This design was run with a modified .lib file in place of the original IHP SG13G2 PDK's. Gate delays, capacitances and power were changed (see the excerpt below), so these are not the results of the original IHP SG13G2. The PDK's .lef, .gds and wire RC files are unchanged.

==> src/rtl/m72_pkg.sv <==
// Shared types and constants for the M72 SDRAM arbiter.
package m72_pkg;

  typedef enum logic [1:0] {
    ARB_IDLE,
    ARB_ISSUE,
    ARB_WAIT
  } arb_state_t;

  typedef enum logic [1:0] {
    PORT_SPRITE,
    PORT_BG,
    PORT_CPU
  } sdr_port_t;

  localparam logic [1:0] BURST_1 = 2'd0;
  localparam logic [1:0] BURST_2 = 2'd1;
  localparam logic [1:0] BURST_4 = 2'd3;

  function automatic logic [1:0] port_burst(input sdr_port_t p);
    case (p)
      PORT_SPRITE: return BURST_4;
      PORT_BG:     return BURST_2;
      default:     return BURST_1;
    endcase
  endfunction

endpackage

==> src/rtl/sdr_arb_slot.sv <==
// One requester slot: pending latch, captured request fields, drop detect, rdy pulse and dout.
module sdr_arb_slot #(
  parameter int unsigned DW = 16
) (
  input  logic          clk,
  input  logic          reset,
  input  logic          req,
  input  logic [23:0]   addr,
  input  logic [15:0]   din,
  input  logic [1:0]    wr_sel,
  input  logic          done,
  input  logic [DW-1:0] rdata,
  output logic          pending,
  output logic [23:0]   cap_addr,
  output logic [15:0]   cap_din,
  output logic [1:0]    cap_wr_sel,
  output logic          rdy,
  output logic [DW-1:0] dout,
  output logic          dropped
);

  logic          pending_q;
  logic [23:0]   addr_q;
  logic [15:0]   din_q;
  logic [1:0]    wr_sel_q;
  logic          rdy_q;
  logic [DW-1:0] dout_q;
  logic          accept;

  // A completion in the same cycle frees the slot, so the new request is taken.
  assign accept  = req && (!pending_q || done);
  assign dropped = req && pending_q && !done;

  always_ff @(posedge clk) begin
    if (reset) begin
      pending_q <= 1'b0;
      addr_q    <= '0;
      din_q     <= '0;
      wr_sel_q  <= '0;
      rdy_q     <= 1'b0;
      dout_q    <= '0;
    end else begin
      rdy_q <= done;
      if (done) begin
        dout_q <= rdata;
      end
      if (accept) begin
        pending_q <= 1'b1;
        addr_q    <= addr;
        din_q     <= din;
        wr_sel_q  <= wr_sel;
      end else if (done) begin
        pending_q <= 1'b0;
      end
    end
  end

  assign pending    = pending_q;
  assign cap_addr   = addr_q;
  assign cap_din    = din_q;
  assign cap_wr_sel = wr_sel_q;
  assign rdy        = rdy_q;
  assign dout       = dout_q;

endmodule

==> src/rtl/sdr_arbiter.sv <==
// Three-way SDRAM client arbiter (sprite > bg > cpu), one transaction outstanding.
// Define SDR_ARB_FAIRNESS_EN to add the CPU starvation counter.
module sdr_arbiter
  import m72_pkg::*;
#(
  parameter int unsigned CPU_STARVE_LIMIT = 4
) (
  input  logic        CLK_96M,
  input  logic        reset,
  input  logic [23:0] spr_addr,
  input  logic        spr_req,
  output logic        spr_rdy,
  output logic [63:0] spr_dout,
  input  logic [23:0] bg_addr,
  input  logic        bg_req,
  output logic        bg_rdy,
  output logic [31:0] bg_dout,
  input  logic [23:0] cpu_addr,
  input  logic        cpu_req,
  input  logic [15:0] cpu_din,
  input  logic [1:0]  cpu_wr_sel,
  output logic        cpu_rdy,
  output logic [15:0] cpu_dout,
  output logic [23:0] sdr_addr,
  output logic [1:0]  sdr_burst,
  output logic [15:0] sdr_din,
  output logic [1:0]  sdr_wr_sel,
  output logic        sdr_req,
  input  logic        sdr_rdy,
  input  logic [63:0] sdr_dout,
  output logic        dropped_req
);

  logic        spr_pend, bg_pend, cpu_pend;
  logic [23:0] spr_cap_addr, bg_cap_addr, cpu_cap_addr;
  logic [15:0] cpu_cap_din;
  logic [1:0]  cpu_cap_wr_sel;
  logic        spr_drop, bg_drop, cpu_drop;
  logic        spr_done, bg_done, cpu_done;
  logic [15:0] spr_unused_din, bg_unused_din;
  logic [1:0]  spr_unused_wr, bg_unused_wr;

  arb_state_t  state_q, state_d;
  sdr_port_t   grant_q, grant_d, win;
  logic        load, complete, force_cpu;

  logic [23:0] issue_addr;
  logic [15:0] issue_din;
  logic [1:0]  issue_wr_sel;

  logic [23:0] sdr_addr_q;
  logic [1:0]  sdr_burst_q;
  logic [15:0] sdr_din_q;
  logic [1:0]  sdr_wr_sel_q;
  logic        sdr_req_q;
  logic        dropped_q;

  assign complete = (state_q == ARB_WAIT) && sdr_rdy;
  assign spr_done = complete && (grant_q == PORT_SPRITE);
  assign bg_done  = complete && (grant_q == PORT_BG);
  assign cpu_done = complete && (grant_q == PORT_CPU);

  sdr_arb_slot #(.DW(64)) u_spr (
    .clk        (CLK_96M),
    .reset      (reset),
    .req        (spr_req),
    .addr       (spr_addr),
    .din        (16'h0000),
    .wr_sel     (2'b00),
    .done       (spr_done),
    .rdata      (sdr_dout),
    .pending    (spr_pend),
    .cap_addr   (spr_cap_addr),
    .cap_din    (spr_unused_din),
    .cap_wr_sel (spr_unused_wr),
    .rdy        (spr_rdy),
    .dout       (spr_dout),
    .dropped    (spr_drop)
  );

  sdr_arb_slot #(.DW(32)) u_bg (
    .clk        (CLK_96M),
    .reset      (reset),
    .req        (bg_req),
    .addr       (bg_addr),
    .din        (16'h0000),
    .wr_sel     (2'b00),
    .done       (bg_done),
    .rdata      (sdr_dout[31:0]),
    .pending    (bg_pend),
    .cap_addr   (bg_cap_addr),
    .cap_din    (bg_unused_din),
    .cap_wr_sel (bg_unused_wr),
    .rdy        (bg_rdy),
    .dout       (bg_dout),
    .dropped    (bg_drop)
  );

  sdr_arb_slot #(.DW(16)) u_cpu (
    .clk        (CLK_96M),
    .reset      (reset),
    .req        (cpu_req),
    .addr       (cpu_addr),
    .din        (cpu_din),
    .wr_sel     (cpu_wr_sel),
    .done       (cpu_done),
    .rdata      (sdr_dout[15:0]),
    .pending    (cpu_pend),
    .cap_addr   (cpu_cap_addr),
    .cap_din    (cpu_cap_din),
    .cap_wr_sel (cpu_cap_wr_sel),
    .rdy        (cpu_rdy),
    .dout       (cpu_dout),
    .dropped    (cpu_drop)
  );

`ifdef SDR_ARB_FAIRNESS_EN
  localparam int unsigned StarveW = $clog2(CPU_STARVE_LIMIT + 1);
  localparam logic [StarveW-1:0] StarveMax = StarveW'(CPU_STARVE_LIMIT);

  logic [StarveW-1:0] starve_q;

  assign force_cpu = cpu_pend && (starve_q >= StarveMax);

  // Counts grants lost by a waiting CPU; saturates at the limit.
  always_ff @(posedge CLK_96M) begin
    if (reset || !cpu_pend) begin
      starve_q <= '0;
    end else if (load) begin
      if (win == PORT_CPU) begin
        starve_q <= '0;
      end else if (starve_q != StarveMax) begin
        starve_q <= starve_q + 1'b1;
      end
    end
  end
`else
  logic unused_limit;
  assign unused_limit = ^CPU_STARVE_LIMIT;
  assign force_cpu    = 1'b0;
`endif

  always_comb begin
    if (force_cpu)     win = PORT_CPU;
    else if (spr_pend) win = PORT_SPRITE;
    else if (bg_pend)  win = PORT_BG;
    else               win = PORT_CPU;
  end

  always_comb begin
    issue_addr   = cpu_cap_addr;
    issue_din    = cpu_cap_din;
    issue_wr_sel = cpu_cap_wr_sel;
    case (win)
      PORT_SPRITE: begin
        issue_addr   = spr_cap_addr;
        issue_din    = 16'h0000;
        issue_wr_sel = 2'b00;
      end
      PORT_BG: begin
        issue_addr   = bg_cap_addr;
        issue_din    = 16'h0000;
        issue_wr_sel = 2'b00;
      end
      default: ;
    endcase
  end

  always_comb begin
    state_d = state_q;
    grant_d = grant_q;
    load    = 1'b0;
    case (state_q)
      ARB_IDLE: begin
        if (spr_pend || bg_pend || cpu_pend) begin
          grant_d = win;
          load    = 1'b1;
          state_d = ARB_ISSUE;
        end
      end
      ARB_ISSUE: state_d = ARB_WAIT;
      ARB_WAIT:  if (sdr_rdy) state_d = ARB_IDLE;
      default:   state_d = ARB_IDLE;
    endcase
  end

  always_ff @(posedge CLK_96M) begin
    if (reset) begin
      state_q <= ARB_IDLE;
      grant_q <= PORT_SPRITE;
    end else begin
      state_q <= state_d;
      grant_q <= grant_d;
    end
  end

  // Downstream fields are loaded at grant time so they stay stable through WAIT.
  always_ff @(posedge CLK_96M) begin
    if (reset) begin
      sdr_req_q    <= 1'b0;
      sdr_addr_q   <= '0;
      sdr_burst_q  <= BURST_1;
      sdr_din_q    <= '0;
      sdr_wr_sel_q <= 2'b00;
      dropped_q    <= 1'b0;
    end else begin
      sdr_req_q <= load;
      if (load) begin
        sdr_addr_q   <= issue_addr;
        sdr_burst_q  <= port_burst(win);
        sdr_din_q    <= issue_din;
        sdr_wr_sel_q <= issue_wr_sel;
      end
      dropped_q <= dropped_q | spr_drop | bg_drop | cpu_drop;
    end
  end

  assign sdr_req     = sdr_req_q;
  assign sdr_addr    = sdr_addr_q;
  assign sdr_burst   = sdr_burst_q;
  assign sdr_din     = sdr_din_q;
  assign sdr_wr_sel  = sdr_wr_sel_q;
  assign dropped_req = dropped_q;

endmodule

==> config.mk <==
export PLATFORM = ihp-sg13g2
export DESIGN_NAME = sdr_arbiter
export DESIGN_NICKNAME = d
export VERILOG_FILES = /design/src/rtl/m72_pkg.sv /design/src/rtl/sdr_arb_slot.sv /design/src/rtl/sdr_arbiter.sv
export SDC_FILE = /design/constraint.sdc
export NUM_CORES = 1
export LEC_CHECK = 0
export BUFFER_PORTS_ARGS = -buffer_cell sg13g2_buf_2
export CORE_MARGIN = 22
export CORE_UTILIZATION = 45
export DETAILED_ROUTE_END_ITERATION = 12
export LIB_FILES = /design/modified/sg13g2_stdcell_typ_1p20V_25C.lib
export PLACE_DENSITY = 0.74
export SETUP_SLACK_MARGIN = 0.3
export SLEW_MARGIN = 10
export SYNTH_ARGS = -nofsm -noshare
export SYNTH_HDL_FRONTEND = slang
export SYNTH_HIERARCHICAL = 1
export SYNTH_SLANG_ARGS = --single-unit
==> constraint.sdc <==
create_clock -name CLK_96M -period 1.5 [get_ports CLK_96M]
set_clock_uncertainty 0.1 [all_clocks]
set_input_delay 0.075 -clock CLK_96M [delete_from_list [all_inputs] [get_ports CLK_96M]]
set_output_delay 0.075 -clock CLK_96M [all_outputs]
set_load 0.01 [all_outputs]
==> ihp-sg13g2_excerpts/config.mk <==
# Some lines of ihp-sg13g2/config.mk
# A value set with ?= is a default, which the design's own settings replace.
export DONT_USE_CELLS += \
sg13g2_lgcp_1 \
sg13g2_sighold \
sg13g2_slgcp_1 \
sg13g2_dfrbp_2
export CORE_MARGIN ?= 17.5
export PLACE_DENSITY ?= 0.65
export MIN_ROUTING_LAYER    ?= Metal2
export MAX_ROUTING_LAYER    ?= Metal5
==> ihp-sg13g2_excerpts/tech.lef <==
# Some lines of ihp-sg13g2/lef/sg13g2_tech.lef
LAYER Metal1
  TYPE ROUTING ;
  DIRECTION HORIZONTAL ;
  PITCH 0.42 ;
  WIDTH 0.16 ;
END Metal1
LAYER Metal2
  TYPE ROUTING ;
  DIRECTION VERTICAL ;
  PITCH 0.48 ;
  WIDTH 0.20 ;
END Metal2
LAYER Metal3
  TYPE ROUTING ;
  DIRECTION HORIZONTAL ;
  PITCH 0.42 ;
  WIDTH 0.20 ;
END Metal3
LAYER Metal4
  TYPE ROUTING ;
  DIRECTION VERTICAL ;
  PITCH 0.48 ;
  WIDTH 0.20 ;
END Metal4
LAYER Metal5
  TYPE ROUTING ;
  DIRECTION HORIZONTAL ;
  PITCH 0.42 ;
  WIDTH 0.20 ;
END Metal5
# Some lines of ihp-sg13g2/lef/sg13g2_stdcell.lef
SITE CoreSite
  CLASS CORE ;
  SIZE 0.48 BY 3.78 ;
END CoreSite
==> ihp-sg13g2_excerpts/setRC.tcl <==
# Some lines of ihp-sg13g2/setRC.tcl
# kohm/um and pF/um, for estimates until the routed wires are extracted.
set_layer_rc -layer Metal2 -resistance 2.53519E-03 -capacitance 1.69121E-04
set_layer_rc -layer Metal3 -resistance 1.54329E-03 -capacitance 1.82832E-04
set_layer_rc -layer Metal4 -resistance 6.31424E-04 -capacitance 1.66454E-04
set_layer_rc -layer Metal5 -resistance 6.84051E-04 -capacitance 8.57431E-05
set_wire_rc -signal -resistance 2.07259E-03 -capacitance 1.73072E-04
set_wire_rc -clock -resistance 2.48603E-03 -capacitance 1.44812E-04
==> ihp-sg13g2_excerpts/modified/cells.lib <==
/* Modified .lib (not the original IHP SG13G2 values) */
/* An excerpt, not the whole library; the values are the modified ones that the flow read. It holds,
   for a selection of cell families, the type with the most instances after synthesis of run 1. Some
   cells of the worst setup path after synthesis of run 1 are included. Some of that path's arcs
   have their delay table, with only the index points near the path's slews and loads. Of an arc's
   conditions, only those that set its delay on the path are kept. Further tables are examples, with
   their first few index points only. Other cells, attributes and tables are omitted. */
/* /design/modified/sg13g2_stdcell_typ_1p20V_25C.lib (modified) */
library (sg13g2_stdcell_typ_1p20V_25C) {
  delay_model : table_lookup;
  capacitive_load_unit (1,pf);
  leakage_power_unit : "1pW";
  time_unit : "1ns";
  voltage_unit : "1V";
  nom_voltage : 1.2;
  power_lut_template (POWER_7x7ds1) {
    variable_1 : input_transition_time;
    variable_2 : total_output_net_capacitance;
  }
  lu_table_template (TIMING_DELAY_7x7ds1) {
    variable_1 : input_net_transition;
    variable_2 : total_output_net_capacitance;
  }
  power_lut_template (passive_POWER_7x1ds1) {
    variable_1 : input_transition_time;
  }
  cell (sg13g2_a21oi_1) {
    area : 9.072;
    cell_leakage_power : 133.938;
    pin (Y) {
      direction : "output";
      function : "!((A1*A2)+B1)";
      timing () {
        related_pin : "A1";
        timing_sense : negative_unate;
        timing_type : combinational;
        cell_rise (TIMING_DELAY_7x7ds1) {
          index_1 ("0.0186, 0.0966");
          index_2 ("0.001, 0.0234, 0.039");
          values ( \
            "0.0492557, 0.187638, 0.282173", \
            "0.0762802, 0.22172, 0.3167" \
          );
        }
      }
    }
    pin (A1) {
      direction : "input";
      capacitance : 0.00385782;
    }
    pin (A2) {
      direction : "input";
      capacitance : 0.00390335;
    }
    pin (B1) {
      direction : "input";
      capacitance : 0.00368421;
    }
  }
  cell (sg13g2_and2_1) {
    area : 9.072;
    cell_leakage_power : 253.202;
    pin (X) {
      direction : "output";
      function : "(A*B)";
      timing () {
        related_pin : "B";
        timing_sense : positive_unate;
        timing_type : combinational;
        cell_rise (TIMING_DELAY_7x7ds1) {
          index_1 ("0.0186, 0.0966, 0.174");
          index_2 ("0.001, 0.0234");
          values ( \
            "0.0432273, 0.0852213", \
            "0.062087, 0.104563", \
            "0.0749446, 0.118151" \
          );
        }
      }
    }
    pin (A) {
      direction : "input";
      capacitance : 0.00261884;
    }
    pin (B) {
      direction : "input";
      capacitance : 0.0026122;
    }
  }
  cell (sg13g2_buf_1) {
    area : 7.2576;
    cell_leakage_power : 104.801;
    pin (X) {
      direction : "output";
      function : "A";
    }
    pin (A) {
      direction : "input";
      capacitance : 0.00264817;
    }
  }
  cell (sg13g2_buf_8) {
    area : 23.5872;
    pin (X) {
      direction : "output";
      function : "A";
      timing () {
        related_pin : "A";
        timing_sense : positive_unate;
        timing_type : combinational;
        cell_rise (TIMING_DELAY_7x7ds1) {
          index_1 ("0.0186, 0.0966, 0.174");
          index_2 ("0.001, 0.1872");
          values ( \
            "0.0340809, 0.0785137", \
            "0.0571439, 0.102294", \
            "0.0721484, 0.118496" \
          );
        }
      }
    }
    pin (A) {
      direction : "input";
      capacitance : 0.010022;
    }
  }
  cell (sg13g2_dfrbpq_1) {
    area : 48.9888;
    cell_leakage_power : 469.675;
    pin (Q) {
      direction : "output";
      function : "IQ";
      timing () {
        related_pin : "CLK";
        timing_sense : non_unate;
        timing_type : rising_edge;
        cell_fall (TIMING_DELAY_7x7ds1) {
          index_1 ("0.0186, 0.0966, 0.174");
          index_2 ("0.001, 0.0234");
          values ( \
            "0.112628, 0.152656", \
            "0.140083, 0.180203", \
            "0.158539, 0.198638" \
          );
        }
      }
    }
    pin (CLK) {
      direction : "input";
      capacitance : 0.00409913;
      internal_power () {
        rise_power (passive_POWER_7x1ds1) {
          index_1 ("0.0186, 0.0966");
          values ( \
            "0.0161283, 0.0155643" \
          );
        }
      }
    }
    pin (D) {
      direction : "input";
      capacitance : 0.00210104;
    }
    pin (RESET_B) {
      direction : "input";
      capacitance : 0.00752826;
    }
    ff (IQ,IQN) {
      clear : "RESET_B'";
      clocked_on : "CLK";
      next_state : "D";
    }
  }
  cell (sg13g2_inv_1) {
    area : 5.4432;
    cell_leakage_power : 90.0946;
    pin (Y) {
      direction : "output";
      function : "!(A)";
      timing () {
        related_pin : "A";
        timing_sense : negative_unate;
        timing_type : combinational;
        cell_rise (TIMING_DELAY_7x7ds1) {
          index_1 ("0.0186, 0.0966, 0.174");
          index_2 ("0.001, 0.0234, 0.039");
          values ( \
            "0.0156292, 0.0645216, 0.0973841", \
            "0.0302734, 0.096808, 0.13098", \
            "0.0375891, 0.122383, 0.16054" \
          );
        }
      }
    }
    pin (A) {
      direction : "input";
      capacitance : 0.0031542;
    }
  }
  cell (sg13g2_mux2_1) {
    area : 18.144;
    cell_leakage_power : 423.703;
    pin (X) {
      direction : "output";
      function : "(!S*A0)+(S*A1)";
      timing () {
        related_pin : "S";
        timing_sense : negative_unate;
        timing_type : combinational;
        when : "(A0 * !A1)";
        cell_fall (TIMING_DELAY_7x7ds1) {
          index_1 ("0.0186, 0.0966");
          index_2 ("0.001, 0.0234, 0.039");
          values ( \
            "0.124746, 0.184216, 0.21673", \
            "0.154793, 0.214197, 0.246821" \
          );
        }
      }
      internal_power () {
        related_pin : "S";
        rise_power (POWER_7x7ds1) {
          index_1 ("0.0186, 0.0966");
          index_2 ("0.001, 0.0234, 0.039");
          values ( \
            "0.0118906, 0.0123892, 0.0124252", \
            "0.0117709, 0.0122442, 0.0123207" \
          );
        }
      }
    }
    pin (A0) {
      direction : "input";
      capacitance : 0.00311422;
    }
    pin (A1) {
      direction : "input";
      capacitance : 0.00323076;
    }
    pin (S) {
      direction : "input";
      capacitance : 0.00565635;
    }
  }
  cell (sg13g2_nand2b_1) {
    area : 9.072;
    cell_leakage_power : 191.641;
    pin (Y) {
      direction : "output";
      function : "!(!A_N*B)";
    }
    pin (A_N) {
      direction : "input";
      capacitance : 0.00284757;
    }
    pin (B) {
      direction : "input";
      capacitance : 0.00384222;
    }
  }
  cell (sg13g2_nand2b_2) {
    area : 14.5152;
    pin (Y) {
      direction : "output";
      function : "!(!A_N*B)";
      timing () {
        related_pin : "A_N";
        timing_sense : positive_unate;
        timing_type : combinational;
        cell_rise (TIMING_DELAY_7x7ds1) {
          index_1 ("0.0186, 0.0966, 0.174");
          index_2 ("0.001, 0.0468, 0.078");
          values ( \
            "0.0488883, 0.0980856, 0.129434", \
            "0.0772661, 0.126916, 0.15828", \
            "0.0964382, 0.146903, 0.178147" \
          );
        }
      }
    }
    pin (A_N) {
      direction : "input";
      capacitance : 0.00279359;
    }
    pin (B) {
      direction : "input";
      capacitance : 0.00713189;
    }
  }
  cell (sg13g2_nor2b_1) {
    area : 9.072;
    cell_leakage_power : 184.966;
    pin (Y) {
      direction : "output";
      function : "!(A+!B_N)";
      internal_power () {
        related_pin : "B_N";
        rise_power (POWER_7x7ds1) {
          index_1 ("0.0186, 0.0966");
          index_2 ("0.001, 0.0234");
          values ( \
            "0.00427852, 0.00444254", \
            "0.00418083, 0.00439076" \
          );
        }
      }
    }
    pin (A) {
      direction : "input";
      capacitance : 0.00350818;
    }
    pin (B_N) {
      direction : "input";
      capacitance : 0.00271912;
    }
  }
  cell (sg13g2_nor3_1) {
    area : 9.072;
    pin (Y) {
      direction : "output";
      function : "!(A+B+C)";
      timing () {
        related_pin : "B";
        timing_sense : negative_unate;
        timing_type : combinational;
        cell_rise (TIMING_DELAY_7x7ds1) {
          index_1 ("0.0186, 0.0966");
          index_2 ("0.001, 0.0234, 0.039");
          values ( \
            "0.0534966, 0.202624, 0.305197", \
            "0.0723622, 0.22417, 0.32702" \
          );
        }
      }
    }
    pin (A) {
      direction : "input";
      capacitance : 0.00361318;
    }
    pin (B) {
      direction : "input";
      capacitance : 0.00362671;
    }
    pin (C) {
      direction : "input";
      capacitance : 0.00347851;
    }
  }
  cell (sg13g2_o21ai_1) {
    area : 9.072;
    cell_leakage_power : 172.23;
    pin (Y) {
      direction : "output";
      function : "!((A1+A2)*B1)";
      timing () {
        related_pin : "A1";
        timing_sense : negative_unate;
        timing_type : combinational;
        cell_rise (TIMING_DELAY_7x7ds1) {
          index_1 ("0.0186, 0.0966");
          index_2 ("0.001, 0.0234, 0.039");
          values ( \
            "0.0521364, 0.174429, 0.258168", \
            "0.0743717, 0.199705, 0.283664" \
          );
        }
      }
    }
    pin (A1) {
      direction : "input";
      capacitance : 0.00505732;
    }
    pin (A2) {
      direction : "input";
      capacitance : 0.0050109;
    }
    pin (B1) {
      direction : "input";
      capacitance : 0.00481445;
    }
  }
  cell (sg13g2_tiehi) {
    area : 7.2576;
    cell_leakage_power : 84.1958;
    pin (L_HI) {
      direction : "output";
      function : "1";
    }
  }
}
(results with the modified .lib)
; Cells and area after synthesis of run 1, for the excerpt's cell types
[synth_cells_by_type]
columns = cell_type, n, area_um2
row1 = dfrbpq_1, 294, 14402.7
row2 = nor2b_1, 256, 2322.4
row3 = mux2_1, 150, 2721.6
row4 = nand2b_1, 140, 1270.1
row5 = a21oi_1, 136, 1233.8
row6 = buf_1, 54, 391.9
row7 = o21ai_1, 50, 453.6
row8 = buf_8, 14, 330.2
row9 = inv_1, 9, 49.0
row10 = and2_1, 4, 36.3
row11 = nor3_1, 4, 36.3
row12 = tiehi, 4, 29.0
row13 = nand2b_2, 3, 43.5
row14 = types not in the excerpt (13), 228, 2394.9
row15 = all cells, 1346, 25715.4

; Cell delays on the worst setup path before layout of run 1
; OpenSTA, ideal clock, no wires.
[synth_launch]
path_kind = reg-to-reg
launch_clk_at_ns = 0.0000
[synth_arcs]
columns = cell_type, pins, edges, input_transition_ns, load_pF, arc_delay_ns
row1 = dfrbpq_1, CLK to Q, rise to fall, 0.0000, 0.0216, 0.1428
row2 = nand2b_1, A_N to Y, fall to fall, 0.0536, 0.0104, 0.0846
row3 = nor3_1, B to Y, fall to rise, 0.0533, 0.0102, 0.1236
row4 = buf_8, A to X, rise to rise, 0.1246, 0.0195, 0.0671
row5 = nand2b_2, A_N to Y, rise to rise, 0.0173, 0.0102, 0.0583
row6 = and2_1, B to X, rise to rise, 0.0278, 0.0102, 0.0627
row7 = buf_8, A to X, rise to rise, 0.0332, 0.0926, 0.0603
row8 = buf_16, A to X, rise to rise, 0.0360, 0.0571, 0.0461
row9 = mux2_1, S to X, rise to fall, 0.0176, 0.0021, 0.1273
[synth_capture]
arrival_ns = 0.7728
required_time_ns = 1.3115
path_slack_ns = 0.5387

(results with the modified .lib)
==> metrics.log, run 1 <==
[metrics] run status: complete, no violations
[metrics] WL final: approximately 53 mm
[metrics] max-fanout violation count: 0
[metrics] transition time at the pin with the least slew margin: 0.269 ns
[metrics] Max stage delay cell, worst path: sg13g2_mux2_1
[metrics] hold violation count in the final report: 0
[metrics] critical-path maximum fanout: 8
[metrics] total grt overflow: 0
[metrics] leading cell types in the layout, fill and taps excluded: 341 x sg13g2_buf_2, 258 x sg13g2_tiehi, 257 x sg13g2_dfrbpq_1, 184 x sg13g2_nor2b_1, 153 x sg13g2_dlygate4sd3_1
[metrics] number of instances on the worst hold path: 3
[metrics] part of the power in registers: around 60%
[metrics] hold path start: spr_addr[10]
[metrics] sequence of cells on the critical path: nand2b_1 > nor3_1 > buf_4 > nand2b_2 > and2_1 > buf_1 > mux2_1
[metrics] fraction of final layout cells with drive strength greater than 1: 20.0%
[metrics] number of H-tree levels: 3
[metrics] die width: 268 um
[metrics] part of the cycle the worst path needs: 75.8%
[metrics] IO Port Bufs: 320
[metrics] Final ANT Viol Nets: 0
[metrics] TritonRoute pass-1 iters: 4
[metrics] clock period minus worst slack: approximately 1.1 ns
[metrics] Net Sw Frac: 14.8%
[metrics] area inside the core boundary: about 50,000 um2
[metrics] number of global-route vias before repair: 11,059
[metrics] critical path arrival: 1.13 ns
[metrics] floorplan die height: 268 um
[metrics] buffer levels on the longest clock path: 3
[metrics] max frequency: approximately 880 MHz
[metrics] CTS tree: built
[metrics] switching pwr: 3.53 mW
[metrics] RR Startpoint: state_q[0]
[metrics] Max-Cap Viols: 0
[metrics] amount of wire on Metal3 after detailed routing: approximately 21 mm
[metrics] number of sinks on the clock net: around 260
[metrics] power share of the combinational group: 7.5%
[metrics] Crit. End Element: flip-flop
[metrics] count of pins on the block boundary: 321
[metrics] post-synthesis average cell area: 18.8 um2
[metrics] antenna diode count: 0
[metrics] final net count: 2,165
[metrics] maximum ir drop on the vdd rail: 12.2 mV
[metrics] CP Launch Type: flip-flop
[metrics] class of the tightest hold or removal check: input port to flip-flop
[metrics] launch point of the critical path: state_q[0]
[metrics] fraction of power consumed by the clock network: 32.6%
[metrics] Iter 0 DRT Violations: between 500 and 600
[metrics] clock tree root driver cell: sg13g2_buf_8
[metrics] Worst EP required: approximately 1.5 ns
[metrics] Slew Limit Fails: 0
[metrics] placed cell count: between 1,500 and 2,000
[metrics] most common library cell in the layout ignoring fill and taps: sg13g2_buf_2
[metrics] static leakage: 1860 nW
[metrics] largest net degree at the start of global routing: 9
[metrics] routed wirelength normalized by instance count: about 26 um
[metrics] worst hold-check slack: approximately 0.016 ns
[metrics] internal power: just over 20 mW
[metrics] relative max-transition margin: about nine tenths
[metrics] yosys synthesis warning count: 6
[metrics] post-route non-filler standard cell count: 2,011
[metrics] detailed placer's ending HPWL: 39.7 mm
[metrics] count of final setup violators: 0
[metrics] sum of negative setup slack: 0 ns
[metrics] number of buffers added by the clock tree synthesis step: 42
[metrics] Netlist Area Pre-Place: between 20,000 and 25,000 um2
[metrics] Crit path largest cell delay: around 0.18 ns
[metrics] first-pass GRT wire length: between 80 and 90 mm
[metrics] initial antenna violation count: 0
[metrics] kind of critical path: flip-flop to flip-flop
[metrics] cells after synthesis: 1,196
[metrics] P per Cell Area: 759 nW/um2
[metrics] effective utilization at floorplan: between 40% and 50%
[metrics] site row count: 59
[metrics] wire length on Metal4: roughly 1.7 mm
[metrics] DRC violation count after routing: 0
[metrics] clock edge transition at the registers on the reported setup and hold paths: about 0.020 ns
[metrics] insertion delay of the later-clocked pin in the worst-skew pair: about 0.18 ns
[metrics] number of tap instances: 0
[metrics] area added between synthesis and finish: 39.7%
[metrics] die area: 71,700 um2
[metrics] Tot GR Track Use: 9.57%
[metrics] unrepaired setup endpoints after global routing: yes
[metrics] routed via count: roughly 10,000
[metrics] WL Metal2: 30.1 mm
[metrics] power after layout: around 24 mW
[metrics] Worst Reg-to-Reg Cells: 7
[metrics] placer's final routability congestion estimate: a little under 0.6
[metrics] ratio of routed vias to standard cells: 5.21
## worst paths after layout
path	slack (ns)	endpoint
setup / recovery	0.36	u_spr/cap_addr[20]
hold / removal	0.02	u_spr/cap_addr[10]
setup reg to reg	0.36	u_spr/cap_addr[20]
hold reg to reg	0.12	sdr_addr[15]
## sequential cells by signal, indices dropped and copies added (netlist names), 2 cells and up
| name | cells |
|---|---|
| u_spr/dout | 64 |
| u_bg/dout | 32 |
| sdr_addr | 24 |
| u_bg/cap_addr | 24 |
| u_cpu/cap_addr | 24 |
| u_spr/cap_addr | 24 |
| sdr_din | 16 |
| u_cpu/cap_din | 16 |
| u_cpu/dout | 16 |
| grant_q | 2 |
| sdr_burst | 2 |
| sdr_wr_sel | 2 |
| state_q | 2 |
| u_cpu/cap_wr_sel | 2 |
## routing by layer
layer	global-route usage [%]	part of all wire, %	up-vias
Metal2	25.5	57	4768
Metal1	-	-	5482
Metal5	0	0.026	-
Metal3	13.9	40	222
Metal4	0.168	3.2	3
## power by group through the flow
| stage | clock [mW] | sequential, mW | combinational [mW] |
|---|---|---|---|
| after floorplan | 0 | 14.4 | 1.11 |
| after global placement | 0 | 14.4 | 1.44 |
| after detailed placement | 0 | 14.4 | 1.46 |
| after CTS | 7.84 | 14.3 | 1.76 |
| after global routing | 8.09 | 14.3 | 1.92 |
| final | 7.77 | 14.3 | 1.79 |
## metrics by stage
step	cell area (um2)	utilization [%]	worst slack, ns
detailed placement	26900	54.0	0.284
floorplan	24400	-	0.539
global placement	26900	54.0	0.335
global route	31500	63.2	0.264
CTS	31400	63.1	0.303
finish	31500	63.2	0.363
## final cells by class
cell class / instances / area (um2)
fill: 2391 / 18300
inverter: 9 / 49.0
multi-input combinational: 823 / 8370
sequential: 258 / 12600
timing repair buffer: 613 / 6490
clock buffer: 49 / 2030
tie: 258 / 1870
clock inverter: 1 / 18.1
## worst max-delay path: cells and delay by family (launching register included)
kind | cells | cell delay [ns]
DFF | 1 | 0.16
and+or+nand+nor | 4 | 0.37
muxes | 1 | 0.18
buffers and inverters | 2 | 0.24
## repair_timing
item	in CTS	in global routing
endpoints found under the hold margin	200	1
endpoints found under the setup margin	6	84
resized for setup	2	16
setup buffers	0	0
gates cloned	0	0
hold buffers	152	1
Note: power is estimated with default switching activity, not from simulation.
==> run 2: changes to the inputs <==
Clock period 1.5 ns to 1.05 ns, I/O delays scaled along.
(results with the modified .lib)
==> metrics.log, run 2 (synthesized netlist as in run 1, its figures left out) <==
[metrics] run status: complete, no violations
[metrics] critical path arrival: 0.90 ns (-0.23 ns)
[metrics] count of final setup violators: 0 (unchanged)
[metrics] most used routing layer in global routing: Metal2
[metrics] Crit path largest cell delay: 0.15 ns (-0.03 ns)
[metrics] count of pins on the block boundary: 321 (unchanged)
[metrics] unrepaired setup endpoints after global routing: yes
[metrics] class of the tightest hold or removal check: input port to flip-flop
[metrics] Worst EP required: 1.01 ns (-0.48 ns)
[metrics] first-pass GRT wire length: 88.0 mm (+9.8%)
[metrics] number of instances on the worst hold path: 3 (unchanged)
[metrics] Layout fillers: 1,973 (-17%)
[metrics] insertion delay of the later-clocked pin in the worst-skew pair: 0.18 ns (about the same)
[metrics] hold path start: reset
[metrics] relative max-transition margin: 92.0% (+2.7 points)
[metrics] CTS tree: built
[metrics] number of tap instances: 0 (unchanged)
[metrics] Largest register FFs: 64 (unchanged)
[metrics] post-placement setup slack: 0.0239 ns (-0.260 ns)
[metrics] area inside the core boundary: 49,800 um2 (unchanged)
[metrics] number of global-route vias before repair: 11,781 (+6.5%)
[metrics] area added between synthesis and finish: 59.1%
[metrics] routed wirelength normalized by instance count: 29.5 um (+12%)
[metrics] critical-path maximum fanout: 8 (unchanged)
[metrics] Layout Utilization: 72.0% (+8.8 points)
[metrics] number of buffers added by the clock tree synthesis step: 42 (unchanged)
[metrics] RR Startpoint: state_q[0]
[metrics] Storage cell area: 12,600 um2 (about the same)
[metrics] floorplan die height: 268 um (unchanged)
[metrics] number of H-tree levels: 3 (unchanged)
[metrics] IO Port Bufs: 320 (unchanged)
[metrics] Top delay family on crit path: buffers and inverters
[metrics] max-fanout violation count: 0 (unchanged)
[metrics] Crit Reg-Reg Endpoint: u_bg/dout[25]
[metrics] number of sinks on the clock net: 258 (unchanged)
[metrics] Worst Path Buf+Inv: 6 (+4)
[metrics] die area: 71,700 um2 (unchanged)
[metrics] Tot GR Track Use: 10.6% (+1.0 points)
[metrics] TritonRoute pass-1 iters: 4 (unchanged)
[metrics] kind of critical path: flip-flop to flip-flop
[metrics] clock edge transition at the registers on the reported setup and hold paths: 0.02 ns (about the same)
[metrics] area of the multi-input gates: 9380 um2 (+12%)
[metrics] CP Launch Type: flip-flop
[metrics] die width: 268 um (unchanged)
[metrics] most common library cell in the layout ignoring fill and taps: sg13g2_buf_2
[metrics] final net count: 2,263 (+4.5%)
[metrics] Slew Limit Fails: 0 (unchanged)
[metrics] fraction of final layout cells with drive strength greater than 1: 34.9% (+15 points)
[metrics] initial antenna violation count: 0 (unchanged)
[metrics] ratio of routed vias to standard cells: 5.45 (+4.7%)
[metrics] buffer levels on the longest clock path: 3 (unchanged)
[metrics] detailed placer's ending HPWL: 40.5 mm (+2.1%)
[metrics] Crit. End Element: flip-flop
[metrics] P per Cell Area: 978 nW/um2 (+29%)
[metrics] largest net degree at the start of global routing: 9 (unchanged)
[metrics] total grt overflow: 0 (unchanged)
[metrics] reg-to-reg setup timing slack: 0.11 ns (-0.25 ns)
[metrics] Max stage delay cell, worst path: sg13g2_a21oi_1
[metrics] Worst Reg-to-Reg Cells: 10 (+3)
[metrics] max frequency: 1060 MHz (+21%)
[metrics] maximum ir drop on the vdd rail: 21.7 mV (+78%)
[metrics] static leakage: 1610 nW (-14%)
[metrics] placer's final routability congestion estimate: 0.578 (-0.12%)
[metrics] hold violation count in the final report: 0 (unchanged)
[metrics] Max-Cap Viols: 0 (unchanged)
[metrics] DRC violation count after routing: 0 (unchanged)
[metrics] Hold Path End: u_spr/pending
[metrics] leading cell types in the layout, fill and taps excluded: 347 x sg13g2_buf_2, 258 x sg13g2_tiehi, 253 x sg13g2_dfrbpq_1, 181 x sg13g2_nor2b_1, 158 x sg13g2_dlygate4sd3_1
[metrics] sum of negative setup slack: 0 ns (unchanged)
[metrics] worst setup slack after layout: 0.109 ns (-0.254 ns)
[metrics] effective utilization at floorplan: 45.3% (unchanged)
[metrics] Metal4 capacity usage during global routing: 0.752% (+0.58 points)
[metrics] clock period minus worst slack: 0.941 ns (-0.196 ns)
[metrics] clock tree root driver cell: sg13g2_buf_8
[metrics] sequence of cells on the critical path: nand2b_2 > buf_1 > nor3_2 > buf_2 > buf_8 > buf_8 > buf_16 > buf_16 > nand2_2 > a21oi_1
[metrics] part of the cycle the worst path needs: 89.6% (+14 points)
[metrics] Final ANT Viol Nets: 0 (unchanged)
[metrics] WL final: 62.2 mm (+18%)
[metrics] power after layout: 35.0 mW (+47%)
[metrics] transition time at the pin with the least slew margin: 0.200 ns (-0.0685 ns)
[metrics] routed via count: 11,500 (+9.8%)
[metrics] site row count: 59 (unchanged)
[metrics] Iter 0 DRT Violations: 649 (+15%)
[metrics] antenna diode count: 0 (unchanged)
[metrics] routing usage on Metal2: 28.0% (+2.5 points)
[metrics] Metal3 Usage GRT: 15.2% (+1.3 points)
[run 2: changes by cell type in the layout (fill, tap and decap cells not counted), sizes merged]
cell / delta
buf: +93
dlygate4sd3: +5
[run 2: how the worst max path moves through the flow]
| stage | slack [ns] | end | from | cells past startpoint |
|---|---|---|---|---|
| floorplan | 0.14 | u_bg/cap_addr[10] | state_q[0] | 7 |
| global placement | 0.03 | sdr_addr[6] | state_q[0] | 7 |
| detailed placement | 0.02 | sdr_addr[23] | state_q[0] | 7 |
| CTS | 0.14 | u_cpu/cap_addr[7] | state_q[0] | 8 |
| global route | 0.06 | u_spr/dout[53] | state_q[0] | 10 |
| finish | 0.11 | u_bg/dout[25] | state_q[0] | 10 |
[run 2: final cells by class]
type / instances / share of cell area [%]
Clock inverter: 1 / 0.0506
Timing Repair Buffer: 711 / 27.5
Inverter: 9 / 0.137
Tie cell: 258 / 5.22
Sequential cell: 258 / 35.3
Clock buffer: 49 / 5.65
Multi-Input combinational cell: 823 / 26.2
[run 2: what timing repair did]
item / in CTS / in global routing
pin swaps: 119 / 69
endpoints found under the hold margin: 207 / 0
hold buffers: 158 / 0
setup endpoints to repair: 253 / 256
setup buffers: 59 / 16
gates resized for setup: 354 / 123
[run 2: where the power goes]
group	switching, mW	internal, mW
clock network	3.78	7.39
registers	0.175	20.3
logic	1.41	2.00
total	5.36	29.7
[run 2: per-layer routing]
layer | routed length (um) | vias up
Metal1 | - | 5700
Metal2 | 34400 | 5377
Metal3 | 24100 | 421
Metal4 | 3680 | 2
Metal5 | 2 | -
[run 2: through the flow]
| stage | instances | instance area [um2] | hold slack [ns] |
|---|---|---|---|
| global placement | 1826 | 27200 | 0.0858 |
| finish | 2109 | 35800 | 0.0188 |
| floorplan | 1450 | 24600 | 0.0443 |
| global route | 2109 | 35800 | 0.0267 |
| detailed placement | 1826 | 27200 | 0.0908 |
| CTS | 2093 | 34900 | 0.00965 |
[run 2: worst reg2reg max path: stages (launching register included)]
cell,delay (ns)
sg13g2_dfrbpq_2,0.13
sg13g2_nand2b_2,0.08
sg13g2_buf_1,0.05
sg13g2_nor3_2,0.06
sg13g2_buf_2,0.06
sg13g2_buf_8,0.04
sg13g2_buf_8,0.04
sg13g2_buf_16,0.04
sg13g2_buf_16,0.04
sg13g2_nand2_2,0.03
sg13g2_a21oi_1,0.15
